[src/rtl/dmem_lsu.sv]
// Load/store unit between the RV32I memory stage and a 1-cycle-latency word RAM.
// One request in flight; stores/errors answer in T+1, loads in T+2.

module dmem_lsu_lane #(
    parameter int IDX = 0
) (
    input  logic [2:0]  f3,
    input  logic [1:0]  off,
    input  logic [31:0] wdata,
    output logic        mask,
    output logic [7:0]  data
);
    localparam logic [1:0] LANE = 2'(IDX);

    always_comb begin
        mask = 1'b0;
        data = wdata[8*IDX +: 8];
        case (f3[1:0])
            2'b00: begin
                mask = (off == LANE);
                data = wdata[7:0];
            end
            2'b01: begin
                mask = (off[1] == LANE[1]);
                data = wdata[8*(IDX%2) +: 8];
            end
            2'b10: mask = 1'b1;
            default: mask = 1'b0;
        endcase
    end
endmodule

module dmem_lsu #(
    parameter  int DEPTH = 512,
    localparam int AW    = $clog2(DEPTH*4)
) (
    input  logic          clk,
    input  logic          rst_i,
    input  logic          req_valid_i,
    output logic          req_ready_o,
    input  logic          req_we_i,
    input  logic [2:0]    req_funct3_i,
    input  logic [31:0]   req_addr_i,
    input  logic [31:0]   req_wdata_i,
    output logic          rsp_valid_o,
    input  logic          rsp_ready_i,
    output logic [31:0]   rsp_rdata_o,
    output logic          rsp_err_o,
    output logic [AW-1:0] mem_addr_o,
    output logic [31:0]   mem_wr_data_o,
    output logic [3:0]    mem_bytemask_o,
    output logic          mem_write_en_o,
    output logic          mem_read_en_o,
    input  logic [31:0]   mem_rd_data_i
);
    typedef enum logic [1:0] {IDLE, RD_WAIT, RESP} state_t;
    typedef struct packed {
        logic [31:0] rdata;
        logic        err;
    } rsp_t;

    state_t      state, state_nx;
    rsp_t        rsp_q;
    logic [1:0]  off_q;
    logic [2:0]  f3_q;
    logic        hs, err, misal, oor, bad_f3;
    logic [3:0]  lane_mask;
    logic [31:0] lane_data;
    logic [7:0]  rd_byte;
    logic [15:0] rd_half;
    logic [31:0] rd_ext;

    assign misal  = (req_funct3_i[1:0] == 2'b01 && req_addr_i[0]) ||
                    (req_funct3_i[1:0] == 2'b10 && req_addr_i[1:0] != 2'b00);
    assign oor    = (req_addr_i >= 32'(DEPTH*4));
    assign bad_f3 = req_we_i ? (req_funct3_i[2] || req_funct3_i[1:0] == 2'b11)
                             : (req_funct3_i[1:0] == 2'b11 || req_funct3_i == 3'b110);
    assign err    = misal || oor || bad_f3;
    assign hs     = req_valid_i && req_ready_o;

    for (genvar i = 0; i < 4; i++) begin : g_lane
        dmem_lsu_lane #(.IDX(i)) u_lane (
            .f3    (req_funct3_i),
            .off   (req_addr_i[1:0]),
            .wdata (req_wdata_i),
            .mask  (lane_mask[i]),
            .data  (lane_data[8*i +: 8])
        );
    end

    always_ff @(posedge clk) begin
        if (rst_i) state <= IDLE;
        else       state <= state_nx;
    end

    always_comb begin
        state_nx = state;
        case (state)
            IDLE:    if (hs) state_nx = (req_we_i || err) ? RESP : RD_WAIT;
            RD_WAIT: state_nx = RESP;
            RESP:    if (rsp_ready_i) state_nx = IDLE;
            default: state_nx = IDLE;
        endcase
    end

    always_comb begin
        req_ready_o    = (state == IDLE) && !rst_i;
        rsp_valid_o    = (state == RESP);
        rsp_rdata_o    = rsp_q.rdata;
        rsp_err_o      = rsp_q.err;
        mem_addr_o     = req_addr_i[AW-1:0];
        mem_wr_data_o  = lane_data;
        mem_write_en_o = hs && !err && req_we_i;
        mem_read_en_o  = hs && !err && !req_we_i;
        mem_bytemask_o = mem_write_en_o ? lane_mask : 4'b0000;
    end

    // Offset and funct3 are latched at acceptance; RAM data arrives one cycle later.
    assign rd_byte = mem_rd_data_i[{off_q, 3'b000} +: 8];
    assign rd_half = mem_rd_data_i[{off_q[1], 4'b0000} +: 16];

    always_comb begin
        case (f3_q)
            3'b000:  rd_ext = {{24{rd_byte[7]}}, rd_byte};
            3'b100:  rd_ext = {24'h0, rd_byte};
            3'b001:  rd_ext = {{16{rd_half[15]}}, rd_half};
            3'b101:  rd_ext = {16'h0, rd_half};
            default: rd_ext = mem_rd_data_i;
        endcase
    end

    always_ff @(posedge clk) begin
        if (rst_i) begin
            rsp_q <= '0;
            off_q <= '0;
            f3_q  <= '0;
        end else if (state == IDLE && hs) begin
            off_q <= req_addr_i[1:0];
            f3_q  <= req_funct3_i;
            rsp_q <= '{rdata: 32'h0, err: err};
        end else if (state == RD_WAIT) begin
            rsp_q <= '{rdata: rd_ext, err: 1'b0};
        end
    end
endmodule
[config.mk]
export PLATFORM = asap7
export DESIGN_NAME = dmem_lsu
export DESIGN_NICKNAME = d
export VERILOG_FILES = /design/src/rtl/dmem_lsu.sv
export SDC_FILE = /design/constraint.sdc
export NUM_CORES = 1
export LEC_CHECK = 0
export BUFFER_PORTS_ARGS = -buffer_cell BUFx2_ASAP7_75t_R
export CORE_AREA = 1 1 11.2 11.4
export CORNER = WC
export CTS_BUF_LIST = BUFx8_ASAP7_75t_R
export DETAILED_ROUTE_END_ITERATION = 8
export DIE_AREA = 0 0 12.2 12.4
export PLACE_DENSITY = 0.8
export SLEW_MARGIN = 20
export SYNTH_ARGS = -nofsm -noshare
export SYNTH_HDL_FRONTEND = slang
export SYNTH_SLANG_ARGS = --single-unit
[constraint.sdc]
# times in ps, capacitances in fF
create_clock -name clk -period 465 [get_ports clk]
set_clock_uncertainty 15 [all_clocks]
set_input_delay 93 -clock clk [delete_from_list [all_inputs] [get_ports clk]]
set_output_delay 93 -clock clk [all_outputs]
set_load 2 [all_outputs]
[asap7_excerpts/config.mk]
# Excerpt of asap7/config.mk
# The design's config.mk overrides what is set with ?=.
export DONT_USE_CELLS          = *x1p*_ASAP7* *xp*_ASAP7*
export DONT_USE_CELLS          += SDF* ICG*
export PLACE_DENSITY ?= 0.60
export MIN_ROUTING_LAYER       ?= M2
export MIN_CLK_ROUTING_LAYER   ?= M4
export MAX_ROUTING_LAYER       ?= M7
[asap7_excerpts/tech.lef]
# Excerpt of asap7/lef/asap7_tech_1x_201209.lef
LAYER M2
  TYPE ROUTING ;
  DIRECTION HORIZONTAL ;
  WIDTH 0.018 ;
  PITCH 0.045 0.036 ;
END M2
LAYER M3
  TYPE ROUTING ;
  DIRECTION VERTICAL ;
  PITCH 0.036 ;
  WIDTH 0.018 ;
END M3
LAYER M4
  TYPE ROUTING ;
  DIRECTION HORIZONTAL ;
  PITCH 0.048 ;
  WIDTH 0.024 ;
END M4
LAYER M5
  TYPE ROUTING ;
  DIRECTION VERTICAL ;
  PITCH 0.048 ;
  WIDTH 0.024 ;
END M5
LAYER M6
  TYPE ROUTING ;
  DIRECTION HORIZONTAL ;
  PITCH 0.064 ;
  WIDTH 0.032 ;
END M6
LAYER M7
  TYPE ROUTING ;
  DIRECTION VERTICAL ;
  PITCH 0.064 ;
  WIDTH 0.032 ;
  TYPE ROUTING ;
  DIRECTION VERTICAL ;
END M7
# Excerpt of asap7/lef/asap7sc7p5t_28_R_1x_220121a.lef
SITE asap7sc7p5t
  CLASS CORE ;
  SIZE 0.054 BY 0.270 ;
END asap7sc7p5t
[asap7_excerpts/setRC.tcl]
# Excerpt of asap7/setRC.tcl
# kohm/um and fF/um, for estimates until the routed wires are extracted.
set_layer_rc -layer M2 -resistance 4.62311E-02 -capacitance 1.84542E-01
set_layer_rc -layer M3 -resistance 3.63251E-02 -capacitance 1.53955E-01
set_layer_rc -layer M4 -resistance 2.03083E-02 -capacitance 1.89434E-01
set_layer_rc -layer M5 -resistance 1.93005E-02 -capacitance 1.71593E-01
set_layer_rc -layer M6 -resistance 1.18619E-02 -capacitance 1.76146E-01
set_layer_rc -layer M7 -resistance 1.25311E-02 -capacitance 1.47030E-01
set_wire_rc -signal -resistance 3.23151E-02 -capacitance 1.73323E-01
set_wire_rc -clock -resistance 5.13971E-02 -capacitance 1.44549E-01
[asap7_excerpts/cells.lib]
/* Excerpt of the cell library that the flow read, with its values unchanged. Cells: for some kinds
   of gate, the type with the most instances after synthesis of the first run. It also covers part
   of the worst setup path after synthesis of the first run. Delay tables are given for some arcs of
   that path, cut to the rows and columns near its slews and loads. All files have the units and
   conditions of the first. Everything else is left out. */
/* asap7/lib/NLDM/asap7sc7p5t_AO_RVT_SS_nldm_211120.lib.gz */
library (asap7sc7p5t_AO_RVT_SS_nldm_211120) {
  delay_model : table_lookup;
  capacitive_load_unit (1,ff);
  leakage_power_unit : "1pW";
  time_unit : "1ps";
  voltage_unit : "1V";
  nom_temperature : 100;
  nom_voltage : 0.63;
  operating_conditions (PVT_0P63V_100C) {
    process : 1;
    temperature : 100;
    voltage : 0.63;
  }
  cell (AO21x1_ASAP7_75t_R) {
    area : 0.08748;
    leakage_power () {
      value : 1595.57;
    }
    pin (Y) {
      direction : output;
      function : "(A1 * A2) + (B)";
    }
    pin (A1) {
      direction : input;
      capacitance : 0.514506;
    }
    pin (A2) {
      direction : input;
      capacitance : 0.528252;
    }
    pin (B) {
      direction : input;
      capacitance : 0.529141;
    }
  }
}
/* asap7/lib/NLDM/asap7sc7p5t_INVBUF_RVT_SS_nldm_220122.lib.gz */
library (asap7sc7p5t_INVBUF_RVT_SS_nldm_211120) {
  cell (BUFx2_ASAP7_75t_R) {
    area : 0.0729;
    leakage_power () {
      value : 1885.9;
    }
    pin (Y) {
      direction : output;
      function : "A";
    }
    pin (A) {
      direction : input;
      capacitance : 0.5065;
    }
  }
  cell (INVx1_ASAP7_75t_R) {
    area : 0.04374;
    leakage_power () {
      value : 707.158;
    }
    pin (Y) {
      direction : output;
      function : "!A";
    }
    pin (A) {
      direction : input;
      capacitance : 0.578766;
    }
  }
}
/* asap7/lib/NLDM/asap7sc7p5t_SIMPLE_RVT_SS_nldm_211120.lib.gz */
library (asap7sc7p5t_SIMPLE_RVT_SS_nldm_211120) {
  lu_table_template (delay_template_7x7_x1) {
    variable_1 : input_net_transition;
    variable_2 : total_output_net_capacitance;
  }
  cell (AND3x1_ASAP7_75t_R) {
    area : 0.08748;
    pin (Y) {
      direction : output;
      function : "(A * B * C)";
      timing () {
        related_pin : "C";
        timing_sense : positive_unate;
        timing_type : combinational;
        cell_rise (delay_template_7x7_x1) {
          index_1 ("20, 40");
          index_2 ("2.88, 5.76");
          values ( \
            "53.571, 72.5493", \
            "57.3482, 76.3289" \
          );
        }
      }
    }
    pin (A) {
      direction : input;
      capacitance : 0.548668;
    }
    pin (B) {
      direction : input;
      capacitance : 0.511133;
    }
    pin (C) {
      direction : input;
      capacitance : 0.510343;
    }
  }
  cell (AND5x1_ASAP7_75t_R) {
    area : 0.11664;
    pin (Y) {
      direction : output;
      function : "(A * B * C * D * E)";
      timing () {
        related_pin : "C";
        timing_sense : positive_unate;
        timing_type : combinational;
        cell_rise (delay_template_7x7_x1) {
          index_1 ("40, 80");
          index_2 ("5.76, 11.52");
          values ( \
            "96.7842, 134.551", \
            "104.149, 141.918" \
          );
        }
      }
    }
    pin (A) {
      direction : input;
      capacitance : 0.481024;
    }
    pin (B) {
      direction : input;
      capacitance : 0.433086;
    }
    pin (C) {
      direction : input;
      capacitance : 0.431762;
    }
    pin (D) {
      direction : input;
      capacitance : 0.431474;
    }
    pin (E) {
      direction : input;
      capacitance : 0.469494;
    }
  }
  cell (NOR2x1_ASAP7_75t_R) {
    area : 0.08748;
    pin (Y) {
      direction : output;
      function : "(!A * !B)";
      timing () {
        related_pin : "A";
        timing_sense : negative_unate;
        timing_type : combinational;
        cell_rise (delay_template_7x7_x1) {
          index_1 ("10, 20, 40, 80");
          index_2 ("0.72, 1.44, 2.88");
          values ( \
            "15.5768, 20.2614, 29.4979", \
            "18.4022, 23.1218, 32.4145", \
            "22.2957, 27.9085, 37.6717", \
            "26.8562, 33.9783, 45.6601" \
          );
        }
      }
    }
    pin (A) {
      direction : input;
      capacitance : 0.940205;
    }
    pin (B) {
      direction : input;
      capacitance : 0.955654;
    }
  }
  cell (OR4x1_ASAP7_75t_R) {
    area : 0.10206;
    pin (Y) {
      direction : output;
      function : "(A) + (B) + (C) + (D)";
      timing () {
        related_pin : "D";
        timing_sense : positive_unate;
        timing_type : combinational;
        cell_fall (delay_template_7x7_x1) {
          index_1 ("5, 10");
          index_2 ("0.72, 1.44");
          values ( \
            "56.8821, 63.1783", \
            "57.9101, 64.2198" \
          );
        }
      }
    }
    pin (A) {
      direction : input;
      capacitance : 0.553988;
    }
    pin (B) {
      direction : input;
      capacitance : 0.50988;
    }
    pin (C) {
      direction : input;
      capacitance : 0.505853;
    }
    pin (D) {
      direction : input;
      capacitance : 0.524946;
    }
  }
  cell (OR5x1_ASAP7_75t_R) {
    area : 0.11664;
    pin (Y) {
      direction : output;
      function : "(A) + (B) + (C) + (D) + (E)";
      timing () {
        related_pin : "E";
        timing_sense : positive_unate;
        timing_type : combinational;
        cell_fall (delay_template_7x7_x1) {
          index_1 ("10, 20");
          index_2 ("0.72, 1.44, 2.88");
          values ( \
            "71.802, 78.8959, 90.0949", \
            "73.7134, 80.7947, 91.9709" \
          );
        }
      }
    }
    pin (A) {
      direction : input;
      capacitance : 0.483058;
    }
    pin (B) {
      direction : input;
      capacitance : 0.434739;
    }
    pin (C) {
      direction : input;
      capacitance : 0.433194;
    }
    pin (D) {
      direction : input;
      capacitance : 0.434474;
    }
    pin (E) {
      direction : input;
      capacitance : 0.47167;
    }
  }
}
### After elaboration in Yosys (flattened, before gate mapping)

Cells that the tools add are included.

* $lt $le $gt $ge: 1
* equal/unequal tests: 14
* shift operators: 2
* muxes and demuxes: 16
* bitwise logic cells: 1
* reduce and logical (&&, ||, !) cells: 26

Operator list (count)
* 32-bit case mux with 4 select lines: 1
* 32-bit by 12-bit >= comparator with 1-bit output, second input constant: 1
* 32-bit by 6-bit variable part select with 16-bit output: 1
* 32-bit by 6-bit variable part select with 8-bit output: 1
* 8-bit two-way mux: 2
* 8-bit case mux with 2 select lines: 1
* 1-bit case mux with 3 select lines: 4
* 2-bit == test, second input constant: 5
* 3-bit == test, second input constant: 3
* 1-bit logical AND: 8
* 2-bit by 1-bit == test with 1-bit output, second input constant: 3
* 2-bit logical NOT: 3
* 1-bit logical OR: 6
* 2-bit two-way mux: 3
* 2-bit case mux with 3 select lines: 1
* 4-bit two-way mux: 1
* 2-bit nonzero test: 2
* 2-bit OR reduction: 2
* 3-bit by 1-bit == test with 1-bit output, second input constant: 1
* 1-bit logical NOT: 3
* 3-bit logical NOT: 1
* 1-bit two-way mux: 3
* 2-bit by 1-bit inequality test with 1-bit output, second input constant: 1
* 2-bit inequality test, second input constant: 1
* 2 further kinds: 2

* register bits after elaboration: 40
* input port bits: 104
* output and inout port bits: 84
* word-level logic and storage cells: 65

### Logic depth before layout (Yosys ltp)

Gate-level depths: netlist of the first run.

* depth after elaboration: 9
* gate-level depth with buffers: 8
* depth with buffers taken out: 5

### By module

From an unflattened synthesis of the first run, not the netlist that was laid out.

* cells, all modules: 454
* area, all modules: 52.867 µm²

By module, submodules not included
* dmem_lsu: times used 1, cells each 360, area each 43.842 µm², seq. area each 11.664 µm²
* dmem_lsu_lane at g_lane[3].u_lane: times used 1, cells each 38, area each 3.601 µm², seq. area each 0.000 µm²
* dmem_lsu_lane at g_lane[1].u_lane: times used 1, cells each 23, area each 2.391 µm², seq. area each 0.000 µm²
* dmem_lsu_lane at g_lane[2].u_lane: times used 1, cells each 22, area each 2.114 µm², seq. area each 0.000 µm²
* dmem_lsu_lane at g_lane[0].u_lane: times used 1, cells each 11, area each 0.919 µm², seq. area each 0.000 µm²

### Worst setup path before layout of the first run

No wires, ideal clock.

* path kind: input-to-output
* start point: in req_addr_i[11]
* end point: out mem_bytemask_o[0]
* arrival: 380.6 ps
* data required time: 357.0 ps
* setup slack: -23.6 ps
* stages on the path: 5
* path buffers: 0
* cells stage by stage: OR4x1 -> OR5x1 -> NOR2x1 -> AND3x1 -> AND5x1

* word-level cells in the longest chain between the ends: 7

RTL lines
* from (decl): RTL line 43 `input logic [31:0] req_addr_i,`
* 32-bit by 12-bit >= comparator with 1-bit output: RTL line 75 `assign oor = (req_addr_i >= 32'(DEPTH*4));`
* 1-bit logical OR (2 in series): RTL line 78 `assign err = misal || oor || bad_f3;`
* 1-bit logical NOT: RTL line 113 `mem_write_en_o = hs && !err && req_we_i;`
* 1-bit logical AND (2 in series): RTL line 113
* 4-bit two-way mux: RTL line 115 `mem_bytemask_o = mem_write_en_o ? lane_mask : 4'b0000;`
* to (decl): RTL line 51 `output logic [3:0] mem_bytemask_o,`

No other way between the ends.

### Final worst setup path of the first run

* start point: in req_addr_i[27]
* end point: out mem_bytemask_o[3]

Same word-level chain as after synthesis.

### The excerpt's cells in the synthesized netlist of the first run

Cells by type
* BUFx2: count 59, area 4.301 µm²
* AO21x1: count 56, area 4.899 µm²
* INVx1: count 42, area 1.837 µm²
* AND3x1: count 10, area 0.875 µm²
* OR4x1: count 6, area 0.612 µm²
* AND5x1: count 5, area 0.583 µm²
* NOR2x1: count 3, area 0.262 µm²
* OR5x1: count 1, area 0.117 µm²
* other types (19): count 209, area 31.216 µm²
* total: count 391, area 44.702 µm²

### Worst setup path after synthesis of the first run, arc by arc

No wires, ideal clock.

* path kind: input-to-output
* input arrival: 93.0 ps

Arcs
* OR4x1: pins D->Y, edges fall->fall, slew at the input 0.0 ps, output load 0.47 fF, arc delay 53.7 ps, output arrival 146.7 ps
* OR5x1: pins E->Y, edges fall->fall, slew at the input 19.7 ps, output load 0.94 fF, arc delay 75.8 ps, output arrival 222.5 ps
* NOR2x1: pins A->Y, edges fall->rise, slew at the input 28.6 ps, output load 1.45 fF, arc delay 25.3 ps, output arrival 247.8 ps
* AND3x1: pins C->Y, edges rise->rise, slew at the input 30.2 ps, output load 3.26 fF, arc delay 58.0 ps, output arrival 305.8 ps
* AND5x1: pins C->Y, edges rise->rise, slew at the input 54.6 ps, output load 2.00 fF, arc delay 74.8 ps, output arrival 380.6 ps

* arrival: 380.6 ps
* data required time: 357.0 ps
* setup slack: -23.6 ps

==> results of run 1 <==
[routing by layer]
layer / track usage (%) / wire, µm
M2: 18.9 / 404
M3: 18.2 / 526
M4: 6.16 / 202
M5: 3.29 / 64
M6: 0 / 0
M7: 0 / 0
[final timing paths]
path	startpoint	end	slack, ps	cells after the start
hold / removal	rst_i	state[1]	55	3
hold reg to reg	rsp_rdata_o[15]	rsp_rdata_o[15]	75	1
setup reg to reg	off_q[1]	rsp_rdata_o[28]	35	5
setup / recovery	req_addr_i[27]	mem_bytemask_o[3]	-35	7
[cell families (layout without fill, tap and decap cells)]
family	after synthesis	count (layout)
AO/OA/AOI/OAI	150	150
buffers and inverters	117	243
flip-flops	40	40
AND/OR/NAND/NOR	84	84
[sequential cells by signal, indices dropped and copies added, names as in the netlist]
signal / count
state: 2
rsp_rdata_o: 32
off_q: 2
rsp_err_o: 1
f3_q: 3
[worst max-delay path: cells and delay by family]
kind / cells / cell delay, ps
buffers and inverters: 2 / 46
AND/OR/NAND/NOR: 5 / 251
[per-stage QoR]
step           instance area [µm²]  setup slack, ps  utilization (%)  total power [mW]
6_report                      57.6            -34.7             55.3             0.208
5_1_grt                       57.6            -41.5             55.3             0.215
4_1_cts                       57.5            -35.7             55.2             0.209
3_5_place_dp                  55.5            -65.7             53.3             0.145
3_3_place_gp                  55.5            -64.2             53.3             0.144
2_1_floorplan                 45.5            -8.20                -             0.126
[placed cells by master (no fill, tap or decap)]
master,count
BUFx12f,2
OR4x1,6
INVx3,1
INVx2,2
AND2x2,38
BUFx2,178
BUFx3,4
NOR3x1,1
INVx1,42
BUFx5,1
AND4x1,1
AND5x2,4
INVx5,1
AOI21x1,10
OA21x2,20
BUFx6f,6
AND2x4,1
AND5x1,1
BUFx8,6
AND3x1,9
NOR2x1,3
AOI221x1,8
AND3x4,1
OR2x2,2
NAND2x1,15
AO221x1,23
OA211x2,30
NAND2x2,1
AO22x2,1
OR5x1,1
DFFHQNx1,40
AO21x1,56
AOI211x1,1
AO22x1,1
[power breakdown]
group	total (mW)	leakage, nW	internal, mW	switching, mW
combinational	0.0605	628	0.0310	0.0288
clock	0.0645	22.6	0.0360	0.0284
sequential	0.0833	102	0.0815	0.00178
total	0.208	753	0.149	0.0590
[layout make-up]
| class | count | share of cell area, % |
|---|---|---|
| multi-input combinational | 234 | 44.6 |
| timing repair buffer | 191 | 25.8 |
| clock inverter | 2 | 0.304 |
| inverter | 44 | 3.39 |
| clock buffer | 6 | 1.82 |
| sequential | 40 | 20.3 |
| tap | 76 | 3.85 |
[timing repair]
action	4_1_cts	5_1_grt
hold buffers	0	0
gates resized for setup	25	1
setup buffers	0	0
endpoints found under the setup margin	6	14
pin swaps	11	0
==> results by group, run 1 <==
STA
  • Actual slew at the worst max-slew pin: 186 ps
  • Minimum clock period: 500 ps
  • Final Max Tran Viols: 0
  • Max_slew headroom: 41.8%
  • Sum Neg Setup Slack: -193 ps
  • Worst setup margin: -34.7 ps
  • F_max: 2.00 GHz
  • RSZ-0062 raised after global routing: yes
  • Final setup fails: 6
  • Final period utilization: 107%
  • Fin. Hold Viols: 0
  • WHS: 55.1 ps

Worst setup path
  • Required time of the critical path: 357 ps
  • CP Capture Type: primary output
  • Crit path DAT: 392 ps
  • Max FO, Critical Path: 7
  • Crit path cell chain: BUFx12f > OR4x1 > OR5x1 > NOR2x1 > AND3x4 > AND5x2 > BUFx6f
  • Critical path startpoint category: primary input
  • Critical path class: in2out
  • Critical path's largest stage delay: 63 ps
  • Crit-path slowest cell: OR5x1

Finish
  • Nets: 620
  • Fill cells: 566
  • Final non-filler cell total: 593
  • Area delta synth->final: 28.8%
  • Multi-input gate area: 25.7 µm²
  • Reg area: 11.7 µm²
  • N_diodes: 0
  • Share of layout cells above drive strength 1: 57.8%

Global route
  • First-pass GRT wire length: 1870 µm
  • Largest net degree at the start of global routing: 34
  • Global route total overflow: 0
  • Vias in the first global route: 3994
  • Total track usage: 9.45%

Floorplan
  • Die height: 12.4 µm
  • Placeable Area: 104 µm²
  • Initial Utilization: 42.9%
  • Cell Rows: 38
  • I/O pin count: 188
  • Total Die Area: 151 µm²
  • Die Span X: 12.2 µm

Power
  • Maximum vdd drop: 1.89 mV
  • PwrDens: 3620 mW/mm²
  • Leakage: 753 nW

Routing
  • Drt initial violations: 78
  • Final ANT Viol Nets: 0
  • WL/cell: 2.02 µm
  • Post-detailed-routing wire length: 1200 µm
  • Routed via count: 4131
  • Vias per inst: 6.97
  • DR pass1 iterations: 4
  • Residual DRC count: 0

Synthesis
  • #FFs+latches synth: 40
  • Post-synthesis cell type count: 27
  • Combinational family with the most area after synthesis: compound AO/OA/AOI/OAI gates
  • Seq/Total Area, Yosys: 26.1%
  • Yosys top cell area share: 26.1%
  • Mapped cell area: 44.7 µm²
  • Primary FF master, synth: DFFHQNx1
  • Post-synthesis simple-gate area fraction: 17.5%
  • Top-count cell post-synth: BUFx2
  • Top cell type by total area after synthesis: DFFHQNx1
  • Post-synthesis compound-gate area fraction: 38.1%
  • Area share of xor/xnor cells in the synthesized design: 0%
  • Synth warn: 1
  • Post-synth ARST share: 0%
  • Synth area leaders: DFFHQNx1, AO21x1, BUFx2
  • Post-synthesis adder-cell area fraction: 0%
  • Post-Syn Instances: 391
  • Syn nets: 495
  • Syn_area_per_cell: 0.114 µm²
  • Most frequent cells after synthesis: BUFx2, AO21x1, INVx1, DFFHQNx1, AND2x2

CTS
  • CTS tree: done
  • Clk root buf: BUFx8
  • Num CTS Buffers: 5
  • Clock-pin slew on the worst setup and hold paths: 24 ps
  • Clock Sinks: 40
  • Max clock buf depth: 2
  • Worst-Skew Late Latency: 68 ps
  • H-Tree Depth: 2

Placement
  • Gpl congestion: 0.605
  • HPWL after detailed placement: 976 µm
  • Placed Cells incl. Taps: 585
  • Buffers on Ports: 169

Worst hold path
  • Hold Path Class: in2reg

Outcome
  • Violated checks: negative setup slack
  • Run status: complete, but fails checks

Job
  • Max Cap Viol: 0
Note: power is estimated with default switching activity, not from simulation.
==> run 2: changes to the inputs <==
Settings changed: ABC_AREA from default to 1, CORE_AREA 1 1 11.2 11.4 to 1 1 11.3 11.5, DIE_AREA 0 0 12.2 12.4 to 0 0 12.3 12.5.
==> run 2 against run 1 <==
Compared with the run above:
- the run now ends clean
- fmax increased by 8.7%
- die area rose by 1.6%
- synthesized area increased by 2.3%
- setup slack improved by 40 ps
- final cell count increased by 10%
- power fell by 0.58%
- largest power group unchanged
==> results by group, run 2 <==
Outcome
  • Run status: finished clean (was complete, but fails checks)

Floorplan
  • Die Span X: 12.3 µm (was 12.2 µm)
  • Die height: 12.5 µm (was 12.4 µm)
  • Placeable Area: 105 µm² (was 104 µm²)
  • Cell Rows: 38 (unchanged)
  • I/O pin count: 188 (unchanged)
  • Total Die Area: 154 µm² (was 151 µm²)
  • Initial Utilization: 43.5% (was 42.9%)

Worst setup path
  • Crit-path slowest cell: NAND3x2 (was OR5x1)
  • CP Capture Type: primary output (unchanged)
  • Required time of the critical path: 357 ps (about the same)
  • Worst path top cell family by delay: simple AND/OR/NAND/NOR gates (unchanged)
  • CP most frequent cell: OAI21x1
  • Number of buffers and inverters on the critical path: 3 (was 2)
  • Critical path startpoint category: primary input (unchanged)
  • Critical path class: in2out (unchanged)
  • Critical path's largest stage delay: 36 ps (was 63 ps)
  • Crit path DAT: 352 ps (was 392 ps)
  • Max FO, Critical Path: 5 (was 7)
  • Crit path cell chain: BUFx2 > INVx1 > OAI21x1 > OAI21x1 > NAND3x1 > NOR2x2 > NAND3x2 > NOR2x1 > BUFx3 (was BUFx12f > OR4x1 > OR5x1 > NOR2x1 > AND3x4 > AND5x2 > BUFx6f)

Synthesis
  • Yosys top cell area share: 25.5% (was 26.1%)
  • Synth warn: 1 (unchanged)
  • Top cell type by total area after synthesis: DFFHQNx1 (unchanged)
  • Syn nets: 524 (was 495)
  • Primary FF master, synth: DFFHQNx1 (unchanged)
  • Top-count cell post-synth: INVx1 (was BUFx2)
  • Synth area leaders: DFFHQNx1, AO21x1, AOI21x1 (was DFFHQNx1, AO21x1, BUFx2)
  • Mapped cell area: 45.8 µm² (was 44.7 µm²)
  • Most frequent cells after synthesis: INVx1, AO21x1, AOI21x1, DFFHQNx1, BUFx2 (was BUFx2, AO21x1, INVx1, DFFHQNx1, AND2x2)
  • Post-Syn Instances: 420 (was 391)
  • Post-synthesis cell type count: 25 (was 27)
  • Syn_area_per_cell: 0.109 µm² (was 0.114 µm²)
  • Post-synth ARST share: 0% (unchanged)
  • #FFs+latches synth: 40 (unchanged)
  • Seq/Total Area, Yosys: 25.5% (was 26.1%)

Finish
  • Area delta synth->final: 31.2% (was 28.8%)
  • Final Cell Area: 60.0 µm² (was 57.6 µm²)
  • Nets: 681 (was 620)
  • Final core occ: 57.0% (was 55.3%)
  • Fill cells: 577 (was 566)
  • N_diodes: 0 (unchanged)
  • Final non-filler cell total: 654 (was 593)
  • Share of layout cells above drive strength 1: 44.8% (was 57.8%)
  • Max FFs per register: 32 (unchanged)
  • Most frequent cells in the layout: BUFx2, AO21x1, INVx1 (unchanged)
  • Most common cell after layout, fill and taps aside: BUFx2 (unchanged)

Placement
  • Placed Area: 58.5 µm² (was 55.5 µm²)
  • Buffers on Ports: 169 (unchanged)
  • HPWL after detailed placement: 995 µm (was 976 µm)
  • Gpl congestion: 0.581 (was 0.605)
  • Placed Cells incl. Taps: 641 (was 585)

STA
  • Final Max Tran Viols: 0 (unchanged)
  • Final period utilization: 98.9% (was 107%)
  • Minimum clock period: 460 ps (was 500 ps)
  • Fin. Hold Viols: 0 (unchanged)
  • Max_slew headroom: 51.1% (was 41.8%)
  • Final setup fails: 0 (was 6)
  • Actual slew at the worst max-slew pin: 156 ps (was 186 ps)
  • F_max: 2.17 GHz (was 2.00 GHz)

Power
  • Maximum vdd drop: 2.27 mV (was 1.89 mV)
  • Total power draw: 0.207 mW (was 0.208 mW)
  • Leakage: 780 nW (was 753 nW)
  • PwrDens: 3450 mW/mm² (was 3620 mW/mm²)

CTS
  • Max clock buf depth: 2 (unchanged)
  • Worst-Skew Late Latency: 68 ps (about the same)
  • Clock Sinks: 40 (unchanged)
  • Clock-pin slew on the worst setup and hold paths: 24 ps (about the same)
  • Num CTS Buffers: 5 (unchanged)
  • Clk root buf: BUFx8 (unchanged)
  • CTS tree: done (unchanged)
  • H-Tree Depth: 2 (unchanged)

Global route
  • Global route total overflow: 0 (unchanged)
  • Largest net degree at the start of global routing: 33 (was 34)
  • Gr busiest metal: M2 (unchanged)
  • GR Util M3: 17.9% (was 18.2%)
  • First-pass GRT wire length: 1880 µm (was 1870 µm)
  • Total track usage: 9.39% (was 9.45%)
  • M4 Usage GRT: 5.76% (was 6.16%)
  • Vias in the first global route: 4208 (was 3994)
  • M2 usage: 18.8% (was 18.9%)

Job
  • Max Cap Viol: 0 (unchanged)

Routing
  • Drt initial violations: 85 (was 78)
  • Routed via count: 4218 (was 4131)
  • WL/cell: 1.83 µm (was 2.02 µm)
  • Residual DRC count: 0 (unchanged)
  • Post-detailed-routing wire length: 1200 µm (about the same)
  • Vias per inst: 6.45 (was 6.97)
  • DR pass1 iterations: 4 (unchanged)
  • Final ANT Viol Nets: 0 (unchanged)

Worst hold path
  • Hold Path Class: in2reg (unchanged)
-- run 2: changes by cell type in the layout (fill, tap and decap cells not counted), moves of 8 or more --
| cell | previous run | this run |
|---|---|---|
| AND2x2 | 38 | 13 |
| NOR2x1 | 3 | 28 |
| AO221x1 | 23 | 8 |
| INVx2 | 2 | 10 |
| NAND2x1 | 15 | 36 |
| AOI21x1 | 10 | 42 |
| AND3x1 | 9 | 26 |
| INVx1 | 42 | 57 |
| AOI221x1 | 8 | 0 |
| OA211x2 | 30 | 6 |
-- run 2: cell type report --
type                    count  area [µm²]  share of cell area (%)
repair buffers            197        14.6                    24.4
inverters                  65        2.96                    4.93
well taps                  76        2.22                    3.69
clock inverters             3       0.219                   0.364
flip-flops and latches     40        11.7                    19.5
multi-input cells         268        27.4                    45.7
clock buffers               5       0.875                    1.46
-- run 2: timing repair --
| item | CTS | global route |
|---|---|---|
| setup buffers | 1 | 4 |
| hold endpoints to repair | 0 | 0 |
| gates resized for setup | 1 | 4 |
| setup endpoints to repair | 4 | 6 |
| pin swaps | 4 | 6 |
| hold buffers | 0 | 0 |
-- run 2: metrics by stage --
| step | hold slack (ps) | setup TNS (ps) | setup WS (ps) |
|---|---|---|---|
| global route | 32.4 | -12.0 | -5.07 |
| finish | 32.1 | 0 | 5.18 |
| global placement | 83.0 | 0 | 6.27 |
| CTS | 31.5 | 0 | 0.114 |
| floorplan | 69.3 | 0 | 30.1 |
| detailed placement | 82.4 | -8.26 | -2.19 |
-- run 2: path summary, 6_finish.rpt --
path / from / depth (start not counted) / endpoint / slack, ps
worst max-delay path: req_addr_i[1] / 9 / mem_bytemask_o[2] / 5
worst min-delay path: rst_i / 2 / state[1] / 32
worst min register to register: rsp_rdata_o[28] / 2 / rsp_rdata_o[28] / 84
worst max register to register: off_q[1] / 6 / rsp_rdata_o[22] / 45
-- run 2: layer usage --
layer  vias up  share of wire [%]  wire length (µm)
M6           0                  0                 0
M2        2055                 32               378
M5           4                6.1                73
M1        1683                  -                 -
M3         377                 45               539
M4          99                 17               206
M7           -                  0                 0
-- run 2: power by group --
group / switching (mW) / total, mW / internal, mW
clock network: 0.0287 / 0.0593 / 0.0306
registers: 0.00108 / 0.0826 / 0.0814
logic: 0.0348 / 0.0651 / 0.0297
-- run 2: cells by family (layout without fill, tap and decap cells) --
logic type | count (synthesis) | after routing | share of synthesized area, %
AOI/OAI and AO/OA | 156 | 156 | 37.1
buffers and inverters | 112 | 270 | 14.5
DFF | 40 | 40 | 25.5
and+or+nand+nor | 112 | 112 | 22.8
==> run 3: changes to the inputs <==
Settings changed: CORE_AREA 1 1 11.3 11.5 to 1 1 9.8 13.4, DIE_AREA 0 0 12.3 12.5 to 0 0 10.8 14.4, PLACE_DENSITY 0.8 to 0.79.
==> run 3 against run 2 <==
Compared with the run above:
- non-clock buffer count grew 6
- setup slack gained 5.9 ps
- final cell count grew 3.1%
- fmax grew 1.3%
- via count grew 0.57%
- critical path depth shrank 4
- sequential share of layout area shrank 0.39 points
- critical endpoint unchanged
- largest cell class unchanged
==> results by group, run 3 (same netlist as run 2, synthesis figures left out) <==
Floorplan
  • Total Die Area: 156 µm² (was 154 µm²)
  • Die height: 14.4 µm (was 12.5 µm)
  • Cell Rows: 45 (was 38)
  • Initial Utilization: 43.0% (was 43.5%)
  • I/O pin count: 188 (unchanged)
  • Die Span X: 10.8 µm (was 12.3 µm)
  • Placeable Area: 106 µm² (was 105 µm²)

Routing
  • Residual DRC count: 0 (unchanged)
  • Vias per inst: 6.29 (was 6.45)
  • Final ANT Viol Nets: 0 (unchanged)
  • Routed via count: 4242 (was 4218)
  • Post-detailed-routing wire length: 1200 µm (about the same)
  • WL/cell: 1.78 µm (was 1.83 µm)
  • DR pass1 iterations: 4 (unchanged)
  • Drt initial violations: 103 (was 85)

Worst setup path
  • FF-to-FF End: rsp_rdata_o[20] (was rsp_rdata_o[22])
  • Critical path startpoint category: flip-flop (was primary input)
  • Max FO, Critical Path: 5 (unchanged)
  • CP Capture Type: primary output (unchanged)
  • Flop2flop setup slack: 61 ps (was 45 ps)
  • Required time of the critical path: 357 ps (about the same)
  • Worst setup path start: state[0] (was req_addr_i[1])
  • R2R depth: 7 (was 6)
  • R2R Path Start: f3_q[0] (was off_q[1])
  • Crit path DAT: 346 ps (was 352 ps)
  • Critical path class: reg2out (was in2out)

Global route
  • First-pass GRT wire length: 1860 µm (was 1880 µm)
  • Total track usage: 9.21% (was 9.39%)
  • Global route total overflow: 0 (unchanged)
  • Largest net degree at the start of global routing: 49 (was 33)
  • Vias in the first global route: 4145 (was 4208)

Worst hold path
  • Hold Path Class: in2reg (unchanged)
  • Hold path depth: 2 (unchanged)
  • Hold Crit Start: rst_i (unchanged)
  • Hold Path Sink: state[1] (unchanged)

STA
  • Final period utilization: 97.6% (was 98.9%)
  • Final setup fails: 0 (unchanged)
  • F_max: 2.20 GHz (was 2.17 GHz)
  • Sum Neg Setup Slack: 0 ps (unchanged)
  • Actual slew at the worst max-slew pin: 146 ps (was 156 ps)
  • Minimum clock period: 454 ps (was 460 ps)
  • Fin. Hold Viols: 0 (unchanged)
  • Final Max Tran Viols: 0 (unchanged)
  • Max_slew headroom: 54.4% (was 51.1%)

CTS
  • Clock-pin slew on the worst setup and hold paths: 22 ps (was 24 ps)
  • Num CTS Buffers: 5 (unchanged)
  • Worst-Skew Late Latency: 68 ps (about the same)
  • Max clock buf depth: 2 (unchanged)
  • CTS tree: done (unchanged)
  • H-Tree Depth: 2 (unchanged)
  • Clk root buf: BUFx8 (unchanged)
  • Clock Sinks: 40 (unchanged)

Placement
  • HPWL after detailed placement: 1010 µm (was 995 µm)
  • Buffers on Ports: 169 (unchanged)
  • Gpl congestion: 0.622 (was 0.581)

Power
  • PwrDens: 3530 mW/mm² (was 3450 mW/mm²)
  • Maximum vdd drop: 1.67 mV (was 2.27 mV)
  • Leakage: 795 nW (was 780 nW)
  • Total power draw: 0.216 mW (was 0.207 mW)

Finish
  • N_diodes: 0 (unchanged)
  • Multi-input gate area: 27.4 µm² (unchanged)
  • Most frequent cells in the layout: BUFx2, AO21x1, INVx1 (unchanged)
  • Max FFs per register: 32 (unchanged)
  • Area delta synth->final: 33.7% (was 31.2%)
  • Most common cell after layout, fill and taps aside: BUFx2 (unchanged)
  • Nets: 687 (was 681)
  • Share of layout cells above drive strength 1: 45.5% (was 44.8%)
  • Fill cells: 571 (was 577)
  • Reg area: 11.7 µm² (about the same)

Outcome
  • Run status: finished clean (unchanged)

Job
  • Max Cap Viol: 0 (unchanged)
-- run 3: cell types whose count changed in the layout (fill, tap and decap cells not counted), moves of 2 or more --
| cell | change |
|---|---|
| BUFx2 | +7 |
| BUFx3 | -4 |
| BUFx4f | +3 |
| BUFx8 | +2 |
| INVx1 | -2 |
| INVx3 | +2 |
-- run 3: how the worst max path moves through the flow --
stage          slack [ps]           endpoint
3_5_place_dp           -6  mem_bytemask_o[1]
5_1_grt              -0.1  mem_bytemask_o[2]
6_report               11  mem_bytemask_o[2]
2_1_floorplan          30  mem_bytemask_o[0]
4_1_cts                 1  mem_bytemask_o[1]
3_3_place_gp            6  mem_bytemask_o[1]
-- run 3: per-stage QoR --
| step | instances | setup slack, ps | instance area [µm²] | utilization [%] | hold slack, ps |
|---|---|---|---|---|---|
| floorplan | 420 | 30.1 | 45.8 | - | 69.3 |
| global placement | 655 | 6.43 | 58.7 | 55.3 | 82.5 |
| detailed placement | 658 | -6.01 | 59.0 | 55.5 | 82.6 |
| CTS | 668 | 0.964 | 60.6 | 57.0 | 33.5 |
| global route | 674 | -0.104 | 61.2 | 57.5 | 34.3 |
| finish | 674 | 11.0 | 61.2 | 57.5 | 34.0 |
-- run 3: layout make-up --
class / instances / area share [%]
multi-input cells: 268 / 44.9
repair buffers: 203 / 24.7
flip-flops and latches: 40 / 19.1
inverters: 65 / 4.91
well taps: 90 / 4.29
clock buffers: 7 / 2.00
clock inverters: 1 / 0.119
-- run 3: metal layers --
layer / wire [µm] / track usage [%] / vias to the layer above
M1: - / - / 1695
M2: 360 / 16.9 / 2113
M3: 592 / 19.0 / 331
M4: 161 / 4.34 / 95
M5: 82 / 4.41 / 8
M6: 1 / 0.174 / 0
M7: 0 / 0 / -
-- run 3: power breakdown --
| group | internal [mW] | total, mW | switching, mW |
|---|---|---|---|
| Combinational | 0.0302 | 0.0663 | 0.0354 |
| Sequential | 0.0814 | 0.0823 | 0.000805 |
| Clock | 0.0405 | 0.0670 | 0.0265 |
-- run 3: repair_timing --
item | 4_1_cts | 5_1_grt
gates resized for setup | 5 | 8
pin swaps | 6 | 9
setup buffers | 2 | 6
hold buffers | 0 | 0
setup endpoints to repair | 4 | 6
-- run 3: critical path, stage by stage, from the launching register on --
cell and delay, ps:
DFFHQNx1 97, AND3x1 45, AND2x4 37, NAND3x2 38, NOR2x1 27, BUFx3 34
